===== src/rtl/mem_arbiter_pkg.sv =====
// mem_arbiter_pkg: shared processor-memory bus encoding plus the types used
// by the D/I memory arbiter and its tag-ownership table.
package mem_arbiter_pkg;

    // Processor address width shared by both caches and the memory port.
    localparam int XLEN  = 32;

    // Width of the memory tag / response field on the bus.
    localparam int TAG_W = 4;

    // Memory bus command encoding (unchanged from the original direct wiring).
    typedef enum logic [1:0] {
        BUS_NONE  = 2'h0,
        BUS_LOAD  = 2'h1,
        BUS_STORE = 2'h2
    } bus_command_e;

    // Which cache owns an outstanding memory tag.
    typedef enum logic {
        ARB_OWNER_D = 1'b0,
        ARB_OWNER_I = 1'b1
    } arb_owner_e;

    // One tag-table entry. 'dropped' marks an I-side load squashed by a
    // rollback: its data still comes back from memory but is not forwarded.
    typedef struct packed {
        logic       valid;
        arb_owner_e owner;
        logic       dropped;
    } MEM_TAG_ENTRY;

    localparam MEM_TAG_ENTRY MEM_TAG_ENTRY_EMPTY = '{
        valid:   1'b0,
        owner:   ARB_OWNER_D,
        dropped: 1'b0
    };

    // True when a command is anything other than an idle bus.
    function automatic logic bus_is_request(input logic [1:0] cmd);
        return cmd != BUS_NONE;
    endfunction

endpackage


===== src/rtl/mem_tag_table.sv =====
// mem_tag_table: records which requester owns each outstanding memory tag.
// Entry 0 is the "no tag" encoding and is never written.
// Per-cycle priority on a single entry: allocate > retire > drop.
module mem_tag_table
    import mem_arbiter_pkg::*;
#(
    parameter int NUM_TAGS = 16
)
(
    input  logic             clock,
    input  logic             reset,
    // allocation of a newly accepted load
    input  logic             alloc_en,
    input  logic [TAG_W-1:0] alloc_tag,
    input  arb_owner_e       alloc_owner,
    input  logic             alloc_dropped,
    // lookup of the returning tag, and retirement of that same entry
    input  logic [TAG_W-1:0] lookup_tag,
    output MEM_TAG_ENTRY     lookup_entry,
    input  logic             retire_en,
    // rollback: mark every valid I-owned entry as dropped
    input  logic             drop_en,
    // allocation landed on an entry that is still outstanding
    output logic             alloc_conflict
);

    MEM_TAG_ENTRY entry_q [NUM_TAGS];
    MEM_TAG_ENTRY entry_d [NUM_TAGS];

    assign lookup_entry = entry_q[lookup_tag];

    // An entry being retired in the same cycle is free to be reused, so
    // overwriting it is not a conflict.
    assign alloc_conflict = alloc_en
                         && entry_q[alloc_tag].valid
                         && !(retire_en && (lookup_tag == alloc_tag));

    // Next-state for every entry: drop, then retire, then allocate overrides.
    always_comb begin
        entry_d[0] = MEM_TAG_ENTRY_EMPTY;
        for (int i = 1; i < NUM_TAGS; i++) begin
            entry_d[i] = entry_q[i];
            if (drop_en && entry_q[i].valid && (entry_q[i].owner == ARB_OWNER_I)) begin
                entry_d[i].dropped = 1'b1;
            end
            if (retire_en && (lookup_tag == i[TAG_W-1:0])) begin
                entry_d[i] = MEM_TAG_ENTRY_EMPTY;
            end
            if (alloc_en && (alloc_tag == i[TAG_W-1:0])) begin
                entry_d[i] = '{valid: 1'b1, owner: alloc_owner, dropped: alloc_dropped};
            end
        end
    end

    // Table storage; reset discards every outstanding tag.
    always_ff @(posedge clock or posedge reset) begin
        if (reset) begin
            for (int i = 0; i < NUM_TAGS; i++) begin
                entry_q[i] <= MEM_TAG_ENTRY_EMPTY;
            end
        end else begin
            for (int i = 0; i < NUM_TAGS; i++) begin
                entry_q[i] <= entry_d[i];
            end
        end
    end

endmodule


===== src/rtl/mem_arbiter.sv =====
// mem_arbiter: shares the single processor-memory port between the D-side and
// I-side caches. Grants one requester per cycle (D over I), tracks tag
// ownership in mem_tag_table and steers returning tags to their owner.
// Optional feature macro: MEM_ARB_AGING_EN -- when defined, an I-side
// starvation counter forces an I grant after AGE_LIMIT consecutive denials.
module mem_arbiter
    import mem_arbiter_pkg::*;
#(
    parameter int NUM_TAGS  = 16,
    parameter int AGE_LIMIT = 8
)
(
    input  logic             clock,
    input  logic             reset,
    input  logic             rollback,

    input  logic [1:0]       d2arb_command,
    input  logic [XLEN-1:0]  d2arb_addr,
    input  logic [63:0]      d2arb_data,

    input  logic [1:0]       i2arb_command,
    input  logic [XLEN-1:0]  i2arb_addr,

    output logic [1:0]       proc2mem_command,
    output logic [XLEN-1:0]  proc2mem_addr,
    output logic [63:0]      proc2mem_data,

    input  logic [TAG_W-1:0] mem2proc_response,
    input  logic [63:0]      mem2proc_data,
    input  logic [TAG_W-1:0] mem2proc_tag,

    output logic [TAG_W-1:0] arb2d_response,
    output logic [63:0]      arb2d_data,
    output logic [TAG_W-1:0] arb2d_tag,

    output logic [TAG_W-1:0] arb2i_response,
    output logic [63:0]      arb2i_data,
    output logic [TAG_W-1:0] arb2i_tag,

    output logic             tag_conflict
);

    logic         d_req;
    logic         i_req;
    logic         force_i;
    logic         grant_d;
    logic         grant_i;

    logic         alloc_en;
    arb_owner_e   alloc_owner;
    logic         alloc_dropped;
    logic         alloc_conflict;
    logic         retire_en;
    MEM_TAG_ENTRY ret_entry;

    logic         tag_conflict_q;
    logic         tag_conflict_d;

    assign d_req = bus_is_request(d2arb_command);
    assign i_req = bus_is_request(i2arb_command);

`ifdef MEM_ARB_AGING_EN
    localparam logic [3:0] AGE_MAX = 4'hF;

    logic [3:0] age_q;
    logic [3:0] age_d;

    // An AGE_LIMIT above 15 can never be reached by the 4-bit counter.
    assign force_i = i_req && (int'(age_q) >= AGE_LIMIT);

    // Count consecutive cycles where I is waiting; any I grant or idle I clears it.
    always_comb begin
        age_d = age_q;
        if (!i_req || grant_i) begin
            age_d = 4'd0;
        end else if (age_q != AGE_MAX) begin
            age_d = age_q + 4'd1;
        end
    end

    // Starvation counter register.
    always_ff @(posedge clock or posedge reset) begin
        if (reset) begin
            age_q <= 4'd0;
        end else begin
            age_q <= age_d;
        end
    end
`else
    // Strict priority: I only wins when D is idle.
    assign force_i = 1'b0;
`endif

    assign grant_i = i_req && (!d_req || force_i);
    assign grant_d = d_req && !grant_i;

    // Drive the memory port from whichever side holds the grant.
    always_comb begin
        proc2mem_command = BUS_NONE;
        proc2mem_addr    = '0;
        proc2mem_data    = '0;
        if (grant_d) begin
            proc2mem_command = d2arb_command;
            proc2mem_addr    = d2arb_addr;
            proc2mem_data    = d2arb_data;
        end else if (grant_i) begin
            proc2mem_command = i2arb_command;
            proc2mem_addr    = i2arb_addr;
        end
    end

    // Forward the acceptance tag only to the granted side; a rollback hides
    // it from I even though the command still went out.
    always_comb begin
        arb2d_response = '0;
        arb2i_response = '0;
        if (grant_d) begin
            arb2d_response = mem2proc_response;
        end
        if (grant_i && !rollback) begin
            arb2i_response = mem2proc_response;
        end
    end

    // Only accepted loads get a data return, so only they are tracked.
    assign alloc_en      = (proc2mem_command == BUS_LOAD) && (mem2proc_response != '0);
    assign alloc_owner   = grant_i ? ARB_OWNER_I : ARB_OWNER_D;
    assign alloc_dropped = grant_i && rollback;

    assign retire_en     = (mem2proc_tag != '0) && ret_entry.valid;

    mem_tag_table #(
        .NUM_TAGS (NUM_TAGS)
    ) u_tag_table (
        .clock          (clock),
        .reset          (reset),
        .alloc_en       (alloc_en),
        .alloc_tag      (mem2proc_response),
        .alloc_owner    (alloc_owner),
        .alloc_dropped  (alloc_dropped),
        .lookup_tag     (mem2proc_tag),
        .lookup_entry   (ret_entry),
        .retire_en      (retire_en),
        .drop_en        (rollback),
        .alloc_conflict (alloc_conflict)
    );

    // Steer a returning tag to its owner; dropped I returns and unknown tags vanish.
    always_comb begin
        arb2d_tag = '0;
        arb2i_tag = '0;
        if (retire_en) begin
            if (ret_entry.owner == ARB_OWNER_D) begin
                arb2d_tag = mem2proc_tag;
            end else if (!ret_entry.dropped) begin
                arb2i_tag = mem2proc_tag;
            end
        end
    end

    assign arb2d_data = mem2proc_data;
    assign arb2i_data = mem2proc_data;

    assign tag_conflict_d = tag_conflict_q | alloc_conflict;

    // Sticky conflict flag, cleared only by reset.
    always_ff @(posedge clock or posedge reset) begin
        if (reset) begin
            tag_conflict_q <= 1'b0;
        end else begin
            tag_conflict_q <= tag_conflict_d;
        end
    end

    assign tag_conflict = tag_conflict_q;

endmodule

===== config.mk =====
export PLATFORM = ihp-sg13g2
export DESIGN_NAME = mem_arbiter
export DESIGN_NICKNAME = d
export VERILOG_FILES = /design/src/rtl/mem_arbiter_pkg.sv /design/src/rtl/mem_tag_table.sv /design/src/rtl/mem_arbiter.sv
export SDC_FILE = /design/constraint.sdc
export NUM_CORES = 1
export LEC_CHECK = 0
export BUFFER_PORTS_ARGS = -buffer_cell sg13g2_buf_2
export CAP_MARGIN = 20
export CORE_MARGIN = 17
export CORE_UTILIZATION = 41
export CTS_CLUSTER_DIAMETER = 50
export DETAILED_ROUTE_END_ITERATION = 8
export PLACE_DENSITY = 0.84
export SYNTH_ARGS = -nofsm -noshare
export SYNTH_HDL_FRONTEND = slang
export SYNTH_SLANG_ARGS = --single-unit

===== constraint.sdc =====
create_clock -name clock -period 1.15 [get_ports clock]
set_input_delay 0 -clock clock [delete_from_list [all_inputs] [get_ports clock]]
set_output_delay 0 -clock clock [all_outputs]
set_load 0.02 [all_outputs]

== After elaboration in Yosys (flattened, before gate mapping) ==
Cells that the tools add are included.

* Word-level logic and storage cells: 254
* Register bits after elaboration: 46

* Reductions and logical operators: 107
* Equal/unequal tests: 32
* Mux-type cells: 64
* Bitwise gates (word level): 3
* $lt $le $gt $ge: 2

{| class="wikitable"
|+ Operator list
! kind !! number
|-
| 2-to-1 mux 3 bit || 34
|-
| logical AND 1 bit || 69
|-
| equality test 4 bit, second input constant || 16
|-
| 2-to-1 mux 32 bit || 2
|-
| 2-to-1 mux 64 bit || 1
|-
| nonzero test 3 bit || 15
|-
| nonzero test 2 bit || 17
|-
| equality test 4 x 3 -> 1 bit, second input constant || 8
|-
| 2-to-1 mux 4 bit || 7
|-
| binary-select mux 3 bit (select 4 bit) || 2
|-
| equality test 4 x 2 -> 1 bit, second input constant || 4
|-
| 2-to-1 mux 1 bit || 16
|-
| greater-or-equal comparator 5 bit, second input constant || 2
|-
| NOT 4 -> 5 bit || 2
|-
| equality test 4 x 1 -> 1 bit, second input constant || 2
|-
| nonzero test 4 bit || 2
|-
| equality test 4 bit || 1
|-
| logical NOT 1 bit || 4
|-
| 2-to-1 mux 2 bit || 2
|-
| equality test 2 x 1 -> 1 bit, second input constant || 1
|-
| OR 1 bit || 1
|}

== Depth between registers and ports, before layout ==
Gate-level depths: netlist of run 1.

* Depth after elaboration: 11
* Mapped depth: 8
* Depth with buffers taken out: 5

== Modules after synthesis ==
A second synthesis of run 1 with hierarchy kept.

* Cell total of the unflattened synthesis: 615
* Area total of the unflattened synthesis: 7671.2 um^2

{| class="wikitable"
|+ Modules (own cells, without submodules)
! module !! sequential area each (um^2) !! instances !! cells an instance !! area each (um^2)
|-
| mem_tag_table || 2204.5 || 1 || 274 || 4911.5
|-
| mem_arbiter || 49.0 || 1 || 341 || 2759.7
|}

== Least setup slack after synthesis of run 1 ==
Ideal clock, no wire load.

* Path type: flip-flop to output port
* Start: reg u_tag_table.entry_q[17] (netlist name)
* End: out arb2i_tag[0]
* Stages on the path, launching flop included: 6
* Path buffers: 0
* Arrival time: 0.930 ns
* Setup slack: 0.220 ns
* Cells stage by stage: dfrbpq_1 -> mux4_1 -> mux2_1 -> nand2_2 -> a221oi_1 -> and2_1

* Longest elaborated chain between the ends: 5

{| class="wikitable"
|+ RTL lines
! what !! line !! RTL
|-
| start: declaration || mem_tag_table.sv:27 || <nowiki>MEM_TAG_ENTRY entry_q [NUM_TAGS];</nowiki>
|-
| start signal: indexed assignment || mem_tag_table.sv:63 || <nowiki>entry_q[i] <= entry_d[i];</nowiki>
|-
| binary-select mux 3 bit (select 4 bit) || mem_tag_table.sv:30 || <nowiki>assign lookup_entry = entry_q[lookup_tag];</nowiki>
|-
| 2-to-1 mux 3 bit (implied by the code) (2 in series) || mem_tag_table.sv:30 ||
|-
| logical AND 1 bit || mem_arbiter.sv:130 || <nowiki>assign retire_en = (mem2proc_tag != '0) && ret_entry.valid;</nowiki>
|-
| 2-to-1 mux 4 bit || mem_arbiter.sv:152 || <nowiki>if (retire_en) begin</nowiki>
|-
| end: declaration || mem_arbiter.sv:38 || <nowiki>output logic [TAG_W-1:0] arb2i_tag,</nowiki>
|}

Every way passes these cells. The select of a mux whose other input is x is not followed.

== Final worst setup path of run 1 ==
* Start: reg u_tag_table.entry_q[43] (netlist name)
* End: out arb2i_tag[1]

* Longest elaborated chain between the ends: 5

{| class="wikitable"
|+ RTL lines
! what !! line !! RTL
|-
| binary-select mux 3 bit (select 4 bit) || mem_tag_table.sv:30 ||
|-
| 2-to-1 mux 3 bit (implied by the code) (2 in series) || mem_tag_table.sv:30 ||
|-
| 2-to-1 mux 4 bit || mem_arbiter.sv:153 || <nowiki>if (ret_entry.owner == ARB_OWNER_D) begin</nowiki>
|-
| 2-to-1 mux 4 bit || mem_arbiter.sv:152 ||
|}

Every way passes these cells. The select of a mux whose other input is x is not followed.

==> summary.md, run 1 <==
| Metric | Value |
|---|---|
| Number of detailed-route iterations in the first pass | `5` |
| VDD IR max | `roughly 6.3 mV` |
| Max-Slew Margin vs Limit | `87.8%` |
| Vias in the first global route | `between 4k and 5k` |
| Number of antenna violations at the first check in global routing | `0` |
| Power share of the clock group | `11.8%` |
| Residual overflow from global routing | `0` |
| Most frequent standard cell in the layout excluding fill and tap cells | `sg13g2_buf_2` |
| Upper clock frequency limit | `between 0.7 and 0.8 GHz` |
| Number of rows created at floorplan | `35` |
| Number of buffers added on ports | `257` |
| Leakage power | `around 600 nW` |
| Max-cap viol count | `0` |
| DRC Markers | `0` |
| Final Hold Violating Endpoints | `0` |
| Count of filler cells inserted in the layout | `1,079` |
| Routed via count divided by cell count | `5.96` |
| Number of inserted diodes | `0` |
| Final count of negative-setup-slack endpoints | `9` |
| WP data arrival | `1290 ps` |
| Area fraction of the dominant cell type after synthesis | `29.3%` |
| Type of the worst min-delay path | `in -> out` |
| Sequential area share after synthesis | `29.3%` |
| Synthesis-to-finish area growth | `24.8%` |
| Post-synthesis cell count | `between 500 and 600` |
| Combinational group share of total power | `34.0%` |
| Number of warnings printed during yosys synthesis | `1` |
| I/O pin total | `450` |
| Switching power total | `approximately 1.5 mW` |
| Vertical die dimension | `171 microns` |
| Worst Clk Skew | `10.5 ps` |
| Commonest non-fill, non-tap cells in the layout | `263 x sg13g2_buf_2, 103 x sg13g2_and2_1, 78 x sg13g2_buf_1, 47 x sg13g2_inv_1` |
| Cell area power density | `578 nW/um^2` |
| CTS tree | `done` |
| Total design power | `5.54 mW` |
| CTS sink cnt | `46` |
| Count of pins over their slew limit | `0` |
| Total Die Area | `29,200 sq um` |
| Final Wtd Congestion | `0.631` |
| Post-CTS clock slew at the launch and capture registers of the worst setup and hold paths | `50 ps` |
| Cell Int Power | `4.07 mW` |
| Worst slack, placed | `~42 ps` |
| Latest clock arrival within the worst-skew pair | `240 ps` |
| Average wire length per cell after detail routing | `35.5 microns` |
| Post-synthesis average cell area | `12.8 sq um` |
| Maximum count of clock buffers along a single path | `2` |
| Violations in the final reports | `negative setup slack` |
| Placeable core area | `18,000 sq um` |
| Worst setup margin | `-137 ps` |
| Switching share of power | `26.5%` |
| Category of the worst setup path launch point | `flop` |
| Slew of the pin with the lowest slew margin | `307 ps` |
| Crit path capture type | `output port` |
| Starting density of the core | `42.6%` |
| Overall die width | `roughly 170 microns` |
| Final period utilization | `112%` |
| Total nets after synthesis | `805` |
| Critical setup path kind | `reg -> out` |
| DRC marker count from the first detailed-route iteration | `333` |
| Maximum fanout encountered on the critical timing path | `3` |
| Leading cell types by total area after synthesis | `sg13g2_dfrbpq_1 29%, sg13g2_buf_1 14%, sg13g2_and2_1 12%` |
| Number of max-fanout violations in the final report | `0` |
| Final HPWL from detailed placement | `24.3 mm` |
| Combined area of all synthesized cells | `approximately 7700 sq um` |
| Routed via count | `4,723` |
| Sequential power share | `between 50% and 60%` |
| Outcome | `finished, violations left` |
| Total length of routed wires | `around 28 mm` |
| Share of post-route cells with drive strength above 1 | `39.3%` |
| Unrepaired setup endpoints after global routing | `true` |
| Clock root buffer | `sg13g2_buf_4` |
| Overall global routing resource usage | `roughly an eighth` |
| Remaining number of nets flagged by the antenna check after routing | `0` |
| Largest area contributor in the synthesized netlist | `sg13g2_dfrbpq_1` |
| Yosys reg bits | `46` |
| Number of tap instances | `0` |
| Wire length of the first global-routing pass | `39.2 mm` |
| H-tree level count | `3` |
| # hold bufs at CTS | `0` |
| Largest net degree at the start of global routing | `9` |
| Unique masters post-synth | `34` |
| Shortest period the worst path allows | `between 1000 and 1500 ps` |
| Main flop type after synthesis | `sg13g2_dfrbpq_1` |
| Count of nets after finishing | `~1,000` |
| Data required time at the worst endpoint | `roughly 1200 ps` |
| Total CTS buffers | `9` |
## power groups by stage
stage	Sequential (mW)	Clock [mW]	Combinational, mW
after floorplan	2.95	0	1.34
after global placement	3.00	0	1.73
after detailed placement	3.01	0	1.76
after CTS	2.99	0.667	1.81
after global routing	3.03	0.734	2.03
final	3.00	0.655	1.88
## through the flow
stage          hold WS, ps  instance area, sq um  utilization [%]  std cells  TNS (ps)
5_1_grt              0.193                  9590             53.2        792     -1340
6_report            0.0206                  9590             53.2        792      -675
3_5_place_dp         0.109                  9210             51.1        766         0
4_1_cts              0.109                  9510             52.7        788      -705
2_1_floorplan         91.4                  7680                -        598         0
3_3_place_gp         0.109                  9210             51.1        766         0
## synth_stat cells, types with 11 or more instances
| master | count |
|---|---|
| sg13g2_nand2_1 | 35 |
| sg13g2_and2_1 | 103 |
| sg13g2_nand3_1 | 26 |
| sg13g2_mux4_1 | 11 |
| sg13g2_dfrbpq_1 | 46 |
| sg13g2_nand2b_1 | 17 |
| sg13g2_mux2_1 | 27 |
| sg13g2_o21ai_1 | 15 |
| sg13g2_inv_1 | 45 |
| sg13g2_a22oi_1 | 34 |
| sg13g2_buf_1 | 147 |
| sg13g2_nor2_1 | 16 |
## worst max-delay path, stage by stage, from the launching register on
cell and delay, ps:
sg13g2_dfrbpq_2 200, sg13g2_mux2_2 110, sg13g2_a221oi_1 100, sg13g2_or4_1 240
sg13g2_a221oi_1 160, sg13g2_and2_1 160, sg13g2_buf_8 80
## per-layer routing
metal | vias up | GRT usage (%) | routed length [microns]
Metal3 | 189 | 21.9 | 13800
Metal1 | 2269 | - | -
Metal4 | 14 | 0.795 | 1220
Metal5 | - | 0.221 | 182
Metal2 | 2251 | 27.7 | 12900
## kinds of logic after synthesis
logic type / count (synthesis) / synth area share [%]
multiplexers: 40 / 12.4
AND/OR/NAND/NOR: 228 / 26.3
flip-flops: 46 / 29.3
buffers and inverters: 209 / 21.3
XOR/XNOR: 4 / 0.756
AO/OA/AOI/OAI: 71 / 9.95
## flip-flops by register name (all words and copies together), names as in the netlist
register and flops:
u_tag_table.entry_q 45, tag_conflict 1
## final cells by class
type                       count  area, sq um  area share (%)
multi-input combinational    343         3830            40.0
clock buffer                   9          131            1.36
clock inverter                 2         10.9           0.114
sequential                    46         2290            23.8
timing repair buffer         347         3080            32.2
inverter                      45          245            2.55
## final timing paths
path                                         start                      end  slack (ps)  cells after the start
min in group asynchronous                    reset  u_tag_table.entry_q[41]         260                      3
setup reg to reg           u_tag_table.entry_q[26]             tag_conflict         -60                      9
hold / removal                   mem2proc_data[61]           arb2d_data[61]        0.02                      0
max in group asynchronous                    reset  u_tag_table.entry_q[27]         720                      3
setup / recovery           u_tag_table.entry_q[43]             arb2i_tag[1]        -140                      6
hold reg to reg            u_tag_table.entry_q[40]  u_tag_table.entry_q[40]         330                      2
## repair_timing
item                       in CTS  in global routing
setup endpoints to repair       7                  9
pin swaps                       6                  4
gates resized for setup        20                 12
setup buffers                  11                  5
(Power assumes the default switching activity.)
==> inputs of run 2 (changes only) <==
--- a/config.mk
+++ b/config.mk
@@ -5,6 +5,7 @@
 export SDC_FILE = /design/constraint.sdc
 export NUM_CORES = 1
 export LEC_CHECK = 0
+export ABC_AREA = 1
 export BUFFER_PORTS_ARGS = -buffer_cell sg13g2_buf_2
 export CAP_MARGIN = 20
 export CORE_MARGIN = 17
==> run 2 against run 1 <==
Compared with the run above: the flow now finishes without violations; sequential share of layout area decreased by 0.95 points; sequential power about the same; clock power about the same; critical path type unchanged; critical endpoint is now arb2d_tag[0].
==> summary.md, run 2 <==
| Metric | Value |
|---|---|
| Count of pins over their slew limit | `0` |
| Largest area contributor in the synthesized netlist | `sg13g2_dfrbpq_1` |
| Max-cap viol count | `0` |
| Max-Slew Margin vs Limit | `88.7%` |
| Post-synthesis average cell area | `10.4 sq um` |
| Upper clock frequency limit | `between 0.8 and 0.9 GHz` |
| Most frequent standard cell in the layout excluding fill and tap cells | `sg13g2_buf_2` |
| Endpoint of the worst-slack reg-to-reg timing path | `u_tag_table.entry_q[13]` |
| Average wire length per cell after detail routing | `31.2 microns` |
| Critical register-to-register path startpoint | `u_tag_table.entry_q[32]` |
| Number of inserted diodes | `0` |
| Largest net degree at the start of global routing | `9` |
| Final Hold Violating Endpoints | `0` |
| CTS sink cnt | `46` |
| Number of detailed-route iterations in the first pass | `5` |
| WP data arrival | `1130 ps` |
| Register bank with the most flops | `u_tag_table.entry_q` |
| Routed via count divided by cell count | `5.72` |
| Number of instances in the placed design | `926` |
| I/O pin total | `450` |
| Yosys reg bits | `46` |
| Kind of cell adding the most delay to the critical path | `simple AND/OR/NAND/NOR gates` |
| Starting density of the core | `between 40% and 50%` |
| Worst setup margin | `~18 ps` |
| Residual overflow from global routing | `0` |
| Commonest non-fill, non-tap cells in the layout | `258 x sg13g2_buf_2, 155 x sg13g2_nand2_1, 77 x sg13g2_inv_1, 77 x sg13g2_buf_1, 71 x sg13g2_nor2b_1` |
| DRC Markers | `0` |
| Metal2 wire length | `around 13 mm` |
| Placed cell areas | `9530 sq um` |
| Worst slack, placed | `-18.5 ps` |
| Total CTS buffers | `9` |
| Largest stage delay on the critical path | `220 ps` |
| Latest clock arrival within the worst-skew pair | `240 ps` |
| Placeable core area | `18,200 sq um` |
| Total length of routed wires | `29.4 mm` |
| Vertical die dimension | `about 170 microns` |
| Area fraction of the dominant cell type after synthesis | `roughly 29%` |
| Sequential area share after synthesis | `29.0%` |
| Total Die Area | `29,500 sq um` |
| Depth of the worst register-to-register path | `11` |
| Number of antenna violations at the first check in global routing | `0` |
| Top-count cell post-synth | `sg13g2_nand2_1` |
| Synthesis-to-finish area growth | `27.7%` |
| Number of flip-flops in the largest register | `45` |
| Unrepaired setup endpoints after global routing | `true` |
| Multiplexer share of the synthesized area | `0%` |
| Leakage power | `approximately 570 nW` |
| Summed area of non-filler cells in the final layout | `9920 sq um` |
| Shortest period the worst path allows | `1130 ps` |
| Hold worst-path end | `arb2i_data[30]` |
| Number of max-fanout violations in the final report | `0` |
| Combined area of all synthesized cells | `7760 sq um` |
| Combinational family with the most area after synthesis | `simple AND/OR/NAND/NOR gates` |
| Number of rows created at floorplan | `35` |
| Clock root buffer | `sg13g2_buf_4` |
| Category of the worst setup path launch point | `flop` |
| Total design power | `5.29 mW` |
| Filler-free cell count of the finished design | `roughly 940` |
| WHS Path Cells | `0` |
| Simple-gate share of the synthesized area | `41.3%` |
| Post-synthesis cell count | `743` |
| Critical-path cell list | `nand3_1 -> nand2_1 -> nor2_2 -> nor2_2 -> nor2_2 -> nand2_2 -> buf_8 -> nand2_2 -> nor2_2 -> buf_8` |
| Beginning of the worst hold path | `mem2proc_data[30]` |
| Count of nets after finishing | `1,151` |
| Vias in the first global route | `5,389` |
| Crit path capture type | `output port` |
| Final HPWL from detailed placement | `25.5 mm` |
| Overall die width | `172 microns` |
| Wire length of the first global-routing pass | `40.7 mm` |
| Buf+Inv Stages, Crit Path | `2` |
| Number of buffers added on ports | `between 200 and 300` |
| Type of the worst min-delay path | `in -> out` |
| Critical setup path kind | `reg -> out` |
| VDD IR max | `44.1 mV` |
| Cell mode on critical path | `sg13g2_nor2_2` |
| Number of warnings printed during yosys synthesis | `1` |
| Crit-path slowest cell | `sg13g2_dfrbpq_2` |
| Synth top cells by count | `160 x sg13g2_nand2_1, 148 x sg13g2_buf_1, 75 x sg13g2_inv_1, 71 x sg13g2_nor2b_1, 65 x sg13g2_nor2_1` |
| Compound-Gate Fraction of Synth Area | `around 8.2%` |
| Share of post-route cells with drive strength above 1 | `34.0%` |
| Unique masters post-synth | `24` |
| Maximum count of clock buffers along a single path | `2` |
| Main flop type after synthesis | `sg13g2_dfrbpq_1` |
| Final period utilization | `98.4%` |
| Xor-xnor portion of the synthesized cell area | `0.748%` |
| Outcome | `completed` |
| Detail Route Metal4 WL | `1.66 mm` |
| Overall global routing resource usage | `between 10% and 20%` |
| Cell area power density | `533 nW/um^2` |
| Maximum fanout encountered on the critical timing path | `4` |
| Final Wtd Congestion | `~0.73` |
| DRC marker count from the first detailed-route iteration | `341` |
| Post-CTS clock slew at the launch and capture registers of the worst setup and hold paths | `~50 ps` |
| Number of tap instances | `0` |
| R2r setup slk | `around 50 ps` |
| Final count of negative-setup-slack endpoints | `0` |
| Total nets after synthesis | `950` |
| Setup TNS | `0 ps` |
| Slew of the pin with the lowest slew margin | `284 ps` |
| Remaining number of nets flagged by the antenna check after routing | `0` |
| Leading cell types by total area after synthesis | `sg13g2_dfrbpq_1 29%, sg13g2_nand2_1 15%, sg13g2_buf_1 14%` |
| Data required time at the worst endpoint | `1150 ps` |
| Routed via count | `5,402` |
| Worst path depth | `10` |
| CTS tree | `done` |
| Worst Clk Skew | `10.1 ps` |
| H-tree level count | `3` |
| Routed wire length on Metal3 | `14.3 mm` |
## run 2: cell count changes after synthesis, sizes merged, moves of 22 or more
cell,delta
nand2,+134
and2,-102
nor2b,+62
nor2,+52
nand3,+37
inv,+31
o21ai,+31
mux2,-29
a22oi,-22
## run 2: worst register-to-register path, stage by stage, from the launching register on
cell and delay, ps:
sg13g2_dfrbpq_2 210, sg13g2_nand3_1 60, sg13g2_nand2_1 80, sg13g2_nor2_2 60
sg13g2_nor2_2 40, sg13g2_nor2_2 60, sg13g2_nand2_2 80, sg13g2_buf_8 100
sg13g2_buf_2 100, sg13g2_nand2_1 70, sg13g2_nand3_1 80, sg13g2_nand2_1 40
## run 2: layer usage
metal   up-vias  GRT usage, %  part of all wire, %
Metal5        -         0.146                 0.43
Metal4       10         0.923                  5.6
Metal3      239          22.8                   49
Metal2     2545          27.8                   45
Metal1     2608             -                    -
## run 2: cell families (layout without fill, tap and decap cells)
logic type,after synthesis,in the layout
AO/OA/AOI/OAI,67,67
buffers and inverters,232,433
AND/OR/NAND/NOR,394,394
flip-flops,46,46
XOR/XNOR,4,4
## run 2: layout make-up
cell class / instances / area (sq um)
timing repair buffer: 346 / 3120
fill: 1109 / 8240
clock buffer: 9 / 131
inverter: 76 / 415
sequential: 46 / 2270
multi-input combinational: 465 / 3970
clock inverter: 2 / 10.9
## run 2: power by group
part | switching, mW | internal, mW | total (mW)
sequential | 0.195 | 2.77 | 2.97
combinational | 0.915 | 0.749 | 1.66
clock | 0.364 | 0.293 | 0.658
total | 1.47 | 3.81 | 5.29
## run 2: per-stage QoR
step	util (%)	hold WS, ps
after floorplan	-	91.4
after global routing	54.6	0.227
after global placement	52.5	0.108
after CTS	53.5	0.108
after detailed placement	52.5	0.108
final	54.6	0.0225
## run 2: worst max path at each step
stage                             from                      end  slack [ps]
2_1_floorplan                    reset             tag_conflict         140
3_3_place_gp           mem2proc_tag[0]  u_tag_table.entry_q[24]          40
3_5_place_dp           mem2proc_tag[0]  u_tag_table.entry_q[31]         -20
4_1_cts        u_tag_table.entry_q[32]             arb2d_tag[1]         0.8
5_1_grt        u_tag_table.entry_q[29]             arb2i_tag[0]         -50
6_report       u_tag_table.entry_q[32]             arb2d_tag[0]          20
## run 2: repair_timing
action / CTS / global route
endpoints found under the setup margin: 6 / 42
gates resized for setup: 5 / 34
hold endpoints to repair: 0 / 1
hold buffers: 0 / 1
setup buffers: 4 / 4
pin swaps: 6 / 13
==> inputs of run 3 (changes only) <==
--- a/config.mk
+++ b/config.mk
@@ -9,10 +9,10 @@
 export BUFFER_PORTS_ARGS = -buffer_cell sg13g2_buf_2
 export CAP_MARGIN = 20
 export CORE_MARGIN = 17
-export CORE_UTILIZATION = 41
+export CORE_UTILIZATION = 37
 export CTS_CLUSTER_DIAMETER = 50
 export DETAILED_ROUTE_END_ITERATION = 8
-export PLACE_DENSITY = 0.84
+export PLACE_DENSITY = 0.8
 export SYNTH_ARGS = -nofsm -noshare
 export SYNTH_HDL_FRONTEND = slang
 export SYNTH_SLANG_ARGS = --single-unit
==> constraint.sdc (replaced) <==
create_clock -name clock -period 1 [get_ports clock]
set_input_delay 0 -clock clock [delete_from_list [all_inputs] [get_ports clock]]
set_output_delay 0 -clock clock [all_outputs]
set_load 0.02 [all_outputs]
==> run 3 against run 2 <==
Compared with the run above: wire length rose by 1.8%; worst setup slack got worse by 150 ps; sequential power rose by 15%; the run now ends with negative setup slack unresolved; critical path type is now reg -> reg; worst hold slack barely moved; clock-buffer cell count did not move.
==> summary.md, run 3 (synthesis gave the netlist of run 2 again) <==
| Metric | Value |
|---|---|
| Outcome | `finished, violations left` |
| Violations in the final reports | `negative setup slack` |
| Cell area power density | `between 600 and 700 nW/um^2` |
| Critical-path cell list | `nand3_1 -> nand2_1 -> nor2_1 -> nor2_2 -> nor2_2 -> nand2_2 -> buf_8 -> buf_8 -> nand2_2 -> nand3_1 -> nand2_1` |
| Commonest non-fill, non-tap cells in the layout | `265 x sg13g2_buf_2, 130 x sg13g2_nand2_1, 92 x sg13g2_buf_1, 73 x sg13g2_inv_1, 69 x sg13g2_nor2b_1` |
| Power share of the clock group | `approximately 17%` |
| Data required time at the worst endpoint | `1050 ps` |
| Leakage power | `668 nW` |
| Overall global routing resource usage | `11.9%` |
| WP data arrival | `1180 ps` |
| Final HPWL from detailed placement | `25.6 mm` |
| Kind of cell adding the most delay to the critical path | `simple AND/OR/NAND/NOR gates` |
| Number of flip-flops in the largest register | `45` |
| Number of max-fanout violations in the final report | `0` |
| Maximum fanout encountered on the critical timing path | `5` |
| Residual overflow from global routing | `0` |
| Setup TNS | `-3020 ps` |
| Critical register-to-register path startpoint | `u_tag_table.entry_q[26]` |
| H-tree level count | `3` |
| Category of the worst setup path launch point | `flop` |
| Final Wtd Congestion | `0.678` |
| Number of inserted diodes | `0` |
| Post-route worst hold slack | `about 0.024 ps` |
| Wire length of the first global-routing pass | `41.5 mm` |
| Placeable core area | `20,200 sq um` |
| Most frequent standard cell in the layout excluding fill and tap cells | `sg13g2_buf_2` |
| Latest clock arrival within the worst-skew pair | `170 ps` |
| I/O pin total | `450` |
| DRC Markers | `0` |
| Remaining number of nets flagged by the antenna check after routing | `0` |
| VDD IR max | `35.9 mV` |
| Switching share of power | `roughly 27%` |
| Unrepaired setup endpoints after global routing | `true` |
| Average wire length per cell after detail routing | `around 30 microns` |
| Type of the worst min-delay path | `in -> out` |
| Number of instances in the placed design | `between 900 and 1k` |
| Combinational group share of total power | `32.6%` |
| Total length of routed wires | `30.0 mm` |
| Filler-free cell count of the finished design | `just under 1k` |
| Total design power | `6.74 mW` |
| Crit path capture type | `flop` |
| Switching power total | `1.81 mW` |
| Max-Slew Margin vs Limit | `89.3%` |
| Synthesis-to-finish area growth | `37.7%` |
| Post-CTS clock slew at the launch and capture registers of the worst setup and hold paths | `30 ps` |
| Largest net degree at the start of global routing | `9` |
| Final Hold Violating Endpoints | `0` |
| Cell Int Power | `4.93 mW` |
| Starting density of the core | `38.4%` |
| Clock root buffer | `sg13g2_buf_8` |
| Register bank with the most flops | `u_tag_table.entry_q` |
| # hold bufs at CTS | `0` |
| Worst setup margin | `-129 ps` |
| Slew of the pin with the lowest slew margin | `roughly 270 ps` |
| Largest stage delay on the critical path | `200 ps` |
| Sequential power share | `50.8%` |
| Number of antenna violations at the first check in global routing | `0` |
| Beginning of the worst hold path | `mem2proc_data[19]` |
| Number of buffers added on ports | `257` |
| CTS sink cnt | `between 40 and 50` |
| Summed area of non-filler cells in the final layout | `10,700 sq um` |
| Count of pins over their slew limit | `0` |
| CP Launch Point | `u_tag_table.entry_q[26]` |
| Number of rows created at floorplan | `37` |
| Total CTS buffers | `9` |
| Shortest period the worst path allows | `approximately 1100 ps` |
| Upper clock frequency limit | `0.886 GHz` |
| Number of tap instances | `0` |
| Placed cell areas | `9850 sq um` |
| Max-cap viol count | `0` |
| CTS tree | `done` |
| Count of nets after finishing | `1,188` |
| Routed via count | `5,491` |
| DRC marker count from the first detailed-route iteration | `347` |
| Buf+Inv Stages, Crit Path | `2` |
| Share of post-route cells with drive strength above 1 | `39.6%` |
| Routed via count divided by cell count | `5.60` |
| Number of detailed-route iterations in the first pass | `5` |
| Critical setup path kind | `reg -> reg` |
| Final period utilization | `113%` |
| Crit-path slowest cell | `sg13g2_dfrbpq_1` |
| Worst Clk Skew | `4.35 ps` |
| Vias in the first global route | `between 5k and 6k` |
| Vertical die dimension | `179 microns` |
| Overall die width | `179 microns` |
| Total Die Area | `roughly 32,000 sq um` |
| Maximum count of clock buffers along a single path | `2` |
| Final count of negative-setup-slack endpoints | `44` |
-- run 3: cell count changes in the layout (fill, tap and decap cells not counted), sizes merged --
cell / change
buf: +38
dlygate4sd3: -1
-- run 3: final timing paths --
| kind | to | slack [ps] | cells past startpoint |
|---|---|---|---|
| setup / recovery | u_tag_table.entry_q[3] | -130 | 11 |
| max in group asynchronous | u_tag_table.entry_q[12] | 550 | 4 |
| hold reg to reg | tag_conflict | 290 | 2 |
| min in group asynchronous | u_tag_table.entry_q[31] | 110 | 2 |
| setup reg to reg | u_tag_table.entry_q[3] | -130 | 11 |
| hold / removal | arb2i_data[19] | 0.02 | 0 |
-- run 3: power groups by stage --
stage                     clock network (mW)  logic, mW  registers (mW)
after global placement                     0       1.84            3.40
after floorplan                            0       1.28            3.34
after detailed placement                   0       1.87            3.40
after CTS                               1.15       2.01            3.39
final                                   1.12       2.20            3.42
after global routing                    1.22       2.39            3.46
-- run 3: repair_timing --
action | CTS | global route
cloned | 0 | 0
setup buffers | 4 | 9
pin swaps | 21 | 27
resized for setup | 42 | 64
endpoints found under the setup margin | 23 | 80
-- run 3: layer usage --
metal	part of all wire, %	vias up	wire length [microns]	global-route usage, %
Metal3	47	248	14100	20.7
Metal1	-	2683	-	-
Metal2	46	2548	13900	26.5
Metal4	5.7	12	1710	0.507
Metal5	1.1	-	336	0.479
-- run 3: final cells by class --
cell class / count / area [sq um]
Sequential cell: 46 / 2290
Fill cell: 1215 / 9510
Clock inverter: 2 / 10.9
Timing Repair Buffer: 383 / 3670
Clock buffer: 9 / 212
Multi-Input combinational cell: 465 / 4090
Inverter: 76 / 423
-- run 3: through the flow --
step	setup WS (ps)	utilization, %
final	-129	52.9
after CTS	-17.3	51.3
after detailed placement	-72.6	48.7
after global routing	-182	52.9
after global placement	-29.2	48.7
after floorplan	21.6	-
-- run 3: worst register-to-register path: cells and delay by family, from the launching register on --
kind	cells	stage delay [ps]
buf+inv	2	190
flops	1	200
simple gates	9	610
